**src/rtl/pipeline_hazard_ctrl_pkg.sv**
```systemverilog
// Shared encodings for the pipeline hazard controller: FSM states, forwarding
// selects, the register-zero constant and the packed control-output bundle.
package hazard_pkg;

  localparam logic [1:0] ST_RUN      = 2'b00;
  localparam logic [1:0] ST_MEM_WAIT = 2'b01;
  localparam logic [1:0] ST_FLUSH    = 2'b10;

  localparam logic [1:0] FW_NONE  = 2'b00;
  localparam logic [1:0] FW_EXMEM = 2'b10;
  localparam logic [1:0] FW_MEMWB = 2'b01;

  localparam logic [4:0] REG_ZERO = 5'd0;

  typedef struct packed {
    logic pc_write;
    logic ifid_write;
    logic ifid_flush;
    logic idex_bubble;
    logic pipe_hold;
  } hazard_ctl_t;

  localparam hazard_ctl_t CTL_RUN   = 5'b11000;
  localparam hazard_ctl_t CTL_HOLD  = 5'b00001;
  localparam hazard_ctl_t CTL_FLUSH = 5'b11110;
  localparam hazard_ctl_t CTL_LU    = 5'b00010;
  localparam hazard_ctl_t CTL_RESET = 5'b00110;

endpackage

```
**src/rtl/pipeline_hazard_ctrl_if.sv**
```systemverilog
// Pipeline-side bundle for the hazard controller: decode/EX/MEM status in,
// pipeline register enables out.
interface pipeline_hazard_ctrl_if;
  // mem_req high means a MEM access is in flight; it completes on the cycle
  // mem_ready is also high. mem_req high with mem_ready low is a wait cycle.
  logic [4:0] id_rs;
  logic [4:0] id_rt;
  logic       ex_mem_read;
  logic [4:0] ex_wr_reg;
  logic       ex_branch_taken;
  logic       mem_req;
  logic       mem_ready;
  logic       pc_write;
  logic       ifid_write;
  logic       ifid_flush;
  logic       idex_bubble;
  logic       pipe_hold;

  modport master (
    output id_rs, id_rt, ex_mem_read, ex_wr_reg, ex_branch_taken, mem_req, mem_ready,
    input  pc_write, ifid_write, ifid_flush, idex_bubble, pipe_hold
  );

  modport slave (
    input  id_rs, id_rt, ex_mem_read, ex_wr_reg, ex_branch_taken, mem_req, mem_ready,
    output pc_write, ifid_write, ifid_flush, idex_bubble, pipe_hold
  );
endinterface

```
**src/rtl/pipeline_hazard_ctrl_loaduse_det.sv**
```systemverilog
// Load-use detector: a load in EX whose destination is read by the
// instruction in ID. Register zero never creates a dependency.
module hazard_loaduse_det
  import hazard_pkg::*;
(
  input  logic [4:0] id_rs,
  input  logic [4:0] id_rt,
  input  logic       ex_mem_read,
  input  logic [4:0] ex_wr_reg,
  output logic       hazard
);

  assign hazard = ex_mem_read && (ex_wr_reg != REG_ZERO) &&
                  ((ex_wr_reg == id_rs) || (ex_wr_reg == id_rt));

endmodule

```
**src/rtl/pipeline_hazard_ctrl.sv**
```systemverilog
// Stall/flush sequencer for the 5-stage pipeline. Define HAZARD_PERF_CNT_EN
// to add the saturating stall_cnt/flush_cnt performance counters.
module pipeline_hazard_ctrl
  import hazard_pkg::*;
#(
  parameter int FLUSH_CYCLES = 1,
  parameter int MEM_TIMEOUT  = 255,
  parameter int TO_W         = 8
) (
  input  logic                   clock,
  input  logic                   reset_n,
  pipeline_hazard_ctrl_if.slave  bus,
  output logic                   mem_timeout,
  output logic [1:0]             ctrl_state
`ifdef HAZARD_PERF_CNT_EN
  ,
  output logic [31:0]            stall_cnt,
  output logic [31:0]            flush_cnt
`endif
);

  localparam int              FC_W    = $clog2(FLUSH_CYCLES + 1);
  localparam logic [TO_W-1:0] TO_LAST = TO_W'(MEM_TIMEOUT - 1);

  logic [1:0]      state, state_nx, resume_st;
  logic [TO_W-1:0] to_cnt, to_nx;
  logic [FC_W-1:0] fl_cnt, fl_nx;
  logic            stall, lu_hit, lu_evt, tmo_set;
  hazard_ctl_t     ctl;

  hazard_loaduse_det u_loaduse (
    .id_rs       (bus.id_rs),
    .id_rt       (bus.id_rt),
    .ex_mem_read (bus.ex_mem_read),
    .ex_wr_reg   (bus.ex_wr_reg),
    .hazard      (lu_hit)
  );

  assign stall = bus.mem_req & ~bus.mem_ready;
  // A flush interrupted by a memory stall resumes with its frozen count.
  assign resume_st = (fl_cnt != '0) ? ST_FLUSH : ST_RUN;

  always_comb begin
    ctl      = CTL_RUN;
    state_nx = state;
    to_nx    = to_cnt;
    fl_nx    = fl_cnt;
    tmo_set  = 1'b0;
    lu_evt   = 1'b0;
    case (state)
      ST_MEM_WAIT: begin
        if (!stall) begin
          state_nx = resume_st;
        end else if (to_cnt == TO_LAST) begin
          tmo_set  = 1'b1;
          state_nx = resume_st;
        end else begin
          ctl   = CTL_HOLD;
          to_nx = to_cnt + 1'b1;
        end
      end
      ST_FLUSH: begin
        if (stall) begin
          ctl      = CTL_HOLD;
          state_nx = ST_MEM_WAIT;
          to_nx    = '0;
        end else begin
          ctl = CTL_FLUSH;
          if (fl_cnt <= FC_W'(1)) begin
            fl_nx    = '0;
            state_nx = ST_RUN;
          end else begin
            fl_nx = fl_cnt - 1'b1;
          end
        end
      end
      default: begin
        state_nx = ST_RUN;
        if (stall) begin
          ctl      = CTL_HOLD;
          state_nx = ST_MEM_WAIT;
          to_nx    = '0;
        end else if (bus.ex_branch_taken) begin
          ctl = CTL_FLUSH;
          if (FLUSH_CYCLES > 1) begin
            state_nx = ST_FLUSH;
            fl_nx    = FC_W'(FLUSH_CYCLES - 1);
          end
        end else if (lu_hit) begin
          ctl    = CTL_LU;
          lu_evt = 1'b1;
        end
      end
    endcase
    // While reset is held the pipeline is kept empty and not advancing.
    if (!reset_n) ctl = CTL_RESET;
  end

  always_ff @(posedge clock or negedge reset_n) begin
    if (!reset_n) begin
      state       <= ST_RUN;
      to_cnt      <= '0;
      fl_cnt      <= '0;
      mem_timeout <= 1'b0;
    end else begin
      state  <= state_nx;
      to_cnt <= to_nx;
      fl_cnt <= fl_nx;
      if (tmo_set) mem_timeout <= 1'b1;
    end
  end

`ifdef HAZARD_PERF_CNT_EN
  always_ff @(posedge clock or negedge reset_n) begin
    if (!reset_n) begin
      stall_cnt <= '0;
      flush_cnt <= '0;
    end else begin
      if ((ctl.pipe_hold || lu_evt) && (stall_cnt != '1)) stall_cnt <= stall_cnt + 1'b1;
      if (ctl.ifid_flush && (flush_cnt != '1)) flush_cnt <= flush_cnt + 1'b1;
    end
  end
`endif

  assign bus.pc_write    = ctl.pc_write;
  assign bus.ifid_write  = ctl.ifid_write;
  assign bus.ifid_flush  = ctl.ifid_flush;
  assign bus.idex_bubble = ctl.idex_bubble;
  assign bus.pipe_hold   = ctl.pipe_hold;
  assign ctrl_state      = state;

endmodule

```
**src/flat_wrapper.sv**
```systemverilog
// flat-port wrapper written by rule: the top's interface ports become plain ports
module pipeline_hazard_ctrl_flat import hazard_pkg::*;
#(
  parameter int FLUSH_CYCLES = 1,
  parameter int MEM_TIMEOUT  = 255,
  parameter int TO_W         = 8
)
  (clock, reset_n, mem_timeout, ctrl_state, bus_id_rs, bus_id_rt, bus_ex_mem_read, bus_ex_wr_reg, bus_ex_branch_taken, bus_mem_req, bus_mem_ready, bus_pc_write, bus_ifid_write, bus_ifid_flush, bus_idex_bubble, bus_pipe_hold);
  pipeline_hazard_ctrl_if bus_i ();
  input  logic clock;
  input  logic reset_n;
  output logic mem_timeout;
  output logic [1:0] ctrl_state;
  input wire logic [$bits(bus_i.id_rs)-1:0] bus_id_rs;
  input wire logic [$bits(bus_i.id_rt)-1:0] bus_id_rt;
  input wire logic [$bits(bus_i.ex_mem_read)-1:0] bus_ex_mem_read;
  input wire logic [$bits(bus_i.ex_wr_reg)-1:0] bus_ex_wr_reg;
  input wire logic [$bits(bus_i.ex_branch_taken)-1:0] bus_ex_branch_taken;
  input wire logic [$bits(bus_i.mem_req)-1:0] bus_mem_req;
  input wire logic [$bits(bus_i.mem_ready)-1:0] bus_mem_ready;
  output wire logic [$bits(bus_i.pc_write)-1:0] bus_pc_write;
  output wire logic [$bits(bus_i.ifid_write)-1:0] bus_ifid_write;
  output wire logic [$bits(bus_i.ifid_flush)-1:0] bus_ifid_flush;
  output wire logic [$bits(bus_i.idex_bubble)-1:0] bus_idex_bubble;
  output wire logic [$bits(bus_i.pipe_hold)-1:0] bus_pipe_hold;
  assign bus_i.id_rs = bus_id_rs;
  assign bus_i.id_rt = bus_id_rt;
  assign bus_i.ex_mem_read = bus_ex_mem_read;
  assign bus_i.ex_wr_reg = bus_ex_wr_reg;
  assign bus_i.ex_branch_taken = bus_ex_branch_taken;
  assign bus_i.mem_req = bus_mem_req;
  assign bus_i.mem_ready = bus_mem_ready;
  assign bus_pc_write = bus_i.pc_write;
  assign bus_ifid_write = bus_i.ifid_write;
  assign bus_ifid_flush = bus_i.ifid_flush;
  assign bus_idex_bubble = bus_i.idex_bubble;
  assign bus_pipe_hold = bus_i.pipe_hold;
  pipeline_hazard_ctrl #(.FLUSH_CYCLES(FLUSH_CYCLES), .MEM_TIMEOUT(MEM_TIMEOUT), .TO_W(TO_W)) u_core (.clock(clock), .reset_n(reset_n), .bus(bus_i), .mem_timeout(mem_timeout), .ctrl_state(ctrl_state));
endmodule
```
**config.mk**
```make
export PLATFORM = ihp-sg13g2
export DESIGN_NAME = pipeline_hazard_ctrl_flat
export DESIGN_NICKNAME = d
export VERILOG_FILES = /design/src/rtl/pipeline_hazard_ctrl_pkg.sv /design/src/rtl/pipeline_hazard_ctrl_if.sv /design/src/rtl/pipeline_hazard_ctrl_loaduse_det.sv /design/src/rtl/pipeline_hazard_ctrl.sv /design/src/flat_wrapper.sv
export SDC_FILE = /design/constraint.sdc
export NUM_CORES = 1
export LEC_CHECK = 0
export ABC_AREA = 1
export ABC_CLOCK_PERIOD_IN_PS = 1100
export BUFFER_PORTS_ARGS = -buffer_cell sg13g2_buf_4
export CORE_AREA = 20 20 83 86
export DETAILED_ROUTE_END_ITERATION = 10
export DIE_AREA = 0 0 103 106
export HOLD_SLACK_MARGIN = 0.06
export MAX_ROUTING_LAYER = Metal4
export PLACE_DENSITY = 0.62
export SLEW_MARGIN = 30
export SYNTH_ARGS = -nofsm -noshare
export SYNTH_HDL_FRONTEND = slang
export SYNTH_SLANG_ARGS = --single-unit
```
**constraint.sdc**
```tcl
create_clock -name clock -period 1.1 [get_ports clock]
set_input_delay 0.11 -clock clock [delete_from_list [all_inputs] [get_ports clock]]
set_output_delay 0.11 -clock clock [all_outputs]
set_load 0.02 [all_outputs]
```
==> results.toml <==
[run_status]
status = "finished, violations left"
failed_checks = "setup timing"

[synthesis]
ys_warn_count = 1
ys_seq_elements = 10
postSynthCellCount = 127
syn_avg_cell_area_um2 = 11.8
syn_nets = 148
synth_cell_types = 23
ys_seq_area_share_pct = 32.6
syn_area_um2 = 1500

[clock_tree]
h-tree-depth = 1
clkLatencyLatePin_ns = 0.16
cts_tree = "done"
cts_root_buf = "buf_2"
clock-sinks = 10
cts-buffers-inserted = 3
hold_buffers = 0
path_clk_slew_ns = 0.06
cts_buffer_depth = 2

[setup_path]
rrSetupSlack_ns = 0.08
start_kind = "flop"
r2r-start = "u_core.to_cnt[7]$_DFFE_PN0P_"
path_max_fanout = 2
cp.arrival_ns = 1.02
endpoint_kind = "primary output"
reg2reg_depth = 6
crit_start = "u_core.to_cnt[7]$_DFFE_PN0P_"
cp.required_ns = 0.99
path_class = "flop to primary output"
crit_end = "bus_pc_write"
timing.rr.end = "u_core.to_cnt[5]$_DFFE_PN0P_"

[floorplan]
die_area_um2 = 10900
num_rows = 16
pin_count = 29
die_x_um = 103
placeableCoreArea_um2 = 3770
nWellTaps = 0
die_h_um = 106
start_util_pct = 39.8

[sta]
finalWorstSetupSlack_ns = -0.0289
rsz0062_at_grt = "true"
finalSetupViolations = 2
drv_fanout = 0
hold_ws_ns = 0.137
finClkSkew_ns = 0.000932
worstMarginPinSlew_ns = 0.181
max_freq_mhz = 886
maxSlewViolCount = 0
timing.final.crit_share_pct = 103
finalCriticalPeriod_ns = 1.13
slew-limit-headroom_pct = 92.8
hold_viol = 0

[power]
clockPowerShare_pct = 16.8
total_power_mw = 0.869
powerDensity_nw_per_um2 = 431
swShare_pct = 21.9
p_sw_mw = 0.190
pwr-share-comb_pct = 21.2
irDropWorstVdd_v = 0.00368
internal_power_mw = 0.678
pwr-share-seq_pct = 62.0
p_leak_nw = 120

[global_routing]
grt_overflow_total = 0
grt_max_degree = 9
antenna_found_initial = 0
grt_pass1_wl_um = 5520
grt_pass1_vias = 907
grt_use_total_pct = 6.43

[detailed_routing]
firstDrtPassIters = 4
dr.first_iter.drc_count = 69
vias = 872
drt.antenna.violating_nets = 0
wl_per_cell_um = 20.1
drt_wl_total_um = 3320
drc = 0
vias_per_cell = 5.28

[layout]
fin_nets = 187
multi_input_area_um2 = 865
final_common_cell = "nand2_1"
diodes = 0
fill_cells = 231
syn2layout_area_growth_pct = 34.1
seqCellArea_um2 = 497
fin_util_pct = 53.4
final_cell_count_no_fill = 165
mostFrequentLayoutCells = "nand2_1, buf_4, inv_1, nor2_1, buf_1"
drive_gt1_share_pct = 28.5

[place]
gp_congestion = 0.639
dp.cells = 154
hpwl_um = 2720
port_buffers = 27
pre_cts_slack_ns = 0.0703

[flow_run]
cap_violations = 0

[worst_hold_path]
hp-class = "primary input to asynchronous set/reset pin"
[cells in the mapped netlist (all sizes together)]
cell	count	area share [%]
buf	3	2.5
nand4	1	0.72
nor3	3	2.3
nand3b	1	0.85
inv	20	7.5
a21oi	9	5.8
nor2b	6	3.9
o21ai	7	4.2
dfrbpq	10	33
xor2	2	1.9
xnor2	8	7.7
nand2	30	15
nand2b	2	1.2
nor2	15	7.2
nand3	8	4.8
nor4	1	1.4
tielo	1	0.48
[state kept, by name, summed over array words and instances (netlist names)]
name / flops
u_core.to_cnt: 8
u_core.mem_timeout: 1
u_core.ctrl_state: 1
[final cells by class]
| type | count | share of cell area [%] |
|---|---|---|
| clock buffers | 4 | 1.71 |
| inverters | 20 | 5.95 |
| multi-input cells | 93 | 43.0 |
| flip-flops and latches | 10 | 24.7 |
| tie cells | 1 | 0.360 |
| repair buffers | 37 | 24.3 |
[logic make-up (layout without fill, tap and decap cells)]
family,Yosys count,after routing,synth area share (%)
AO/OA/AOI/OAI,16,16,10.0
other,1,1,0.483
XOR/XNOR,10,10,9.66
AND/OR/NAND/NOR,67,67,37.2
buffers and inverters,23,61,10.0
flip-flops,10,10,32.6
[how the worst min path moves through the flow]
| stage | from | slack, ns | end |
|---|---|---|---|
| 2_1_floorplan | reset_n | 0.21 | u_core.mem_timeout$_DFFE_PN0P_ |
| 3_3_place_gp | u_core.mem_timeout$_DFFE_PN0P_ | 0.27 | u_core.mem_timeout$_DFFE_PN0P_ |
| 3_5_place_dp | u_core.mem_timeout$_DFFE_PN0P_ | 0.28 | u_core.mem_timeout$_DFFE_PN0P_ |
| 4_1_cts | reset_n | 0.13 | u_core.to_cnt[7]$_DFFE_PN0P_ |
| 5_1_grt | reset_n | 0.12 | u_core.ctrl_state[0]$_DFFE_PN0P_ |
| 6_report | reset_n | 0.14 | u_core.to_cnt[7]$_DFFE_PN0P_ |
[power groups by stage]
stage	sequential (mW)	clock [mW]	combinational, mW
2_1_floorplan	0.539	0	0.0905
3_3_place_gp	0.542	0	0.168
3_5_place_dp	0.544	0	0.169
4_1_cts	0.533	0.154	0.180
5_1_grt	0.539	0.167	0.202
6_report	0.539	0.146	0.184
[metrics by stage]
step / TNS [ns] / instance area (um2)
finish: -0.0575 / 2010
global route: -0.242 / 2010
CTS: -0.0807 / 1990
detailed placement: 0 / 1880
global placement: 0 / 1880
floorplan: 0 / 1510
[timing repair]
item,4_1_cts,5_1_grt
pin swaps,2,2
endpoints found under the setup margin,3,9
hold endpoints to repair,0,0
setup buffers,6,2
gates resized for setup,6,6
gates cloned,0,0
[per-layer routing]
| layer | wire length (um) | share of wire, % | global-route usage (%) | vias to the layer above |
|---|---|---|---|---|
| Metal1 | - | - | - | 477 |
| Metal2 | 2000 | 60 | 12.8 | 368 |
| Metal3 | 1200 | 36 | 6.29 | 27 |
| Metal4 | 121 | 3.6 | 0.276 | 0 |
| Metal5 | 0 | 0 | - | - |
[worst max-delay path, stage by stage (launching register included)]
cell and delay (ns):
dfrbpq_2 0.21, nand2_2 0.06, nor4_2 0.17, a21oi_2 0.11, nor2_2 0.06, nor2b_2 0.15
buf_8 0.11
No activity file was read; power rests on OpenSTA's default activity.
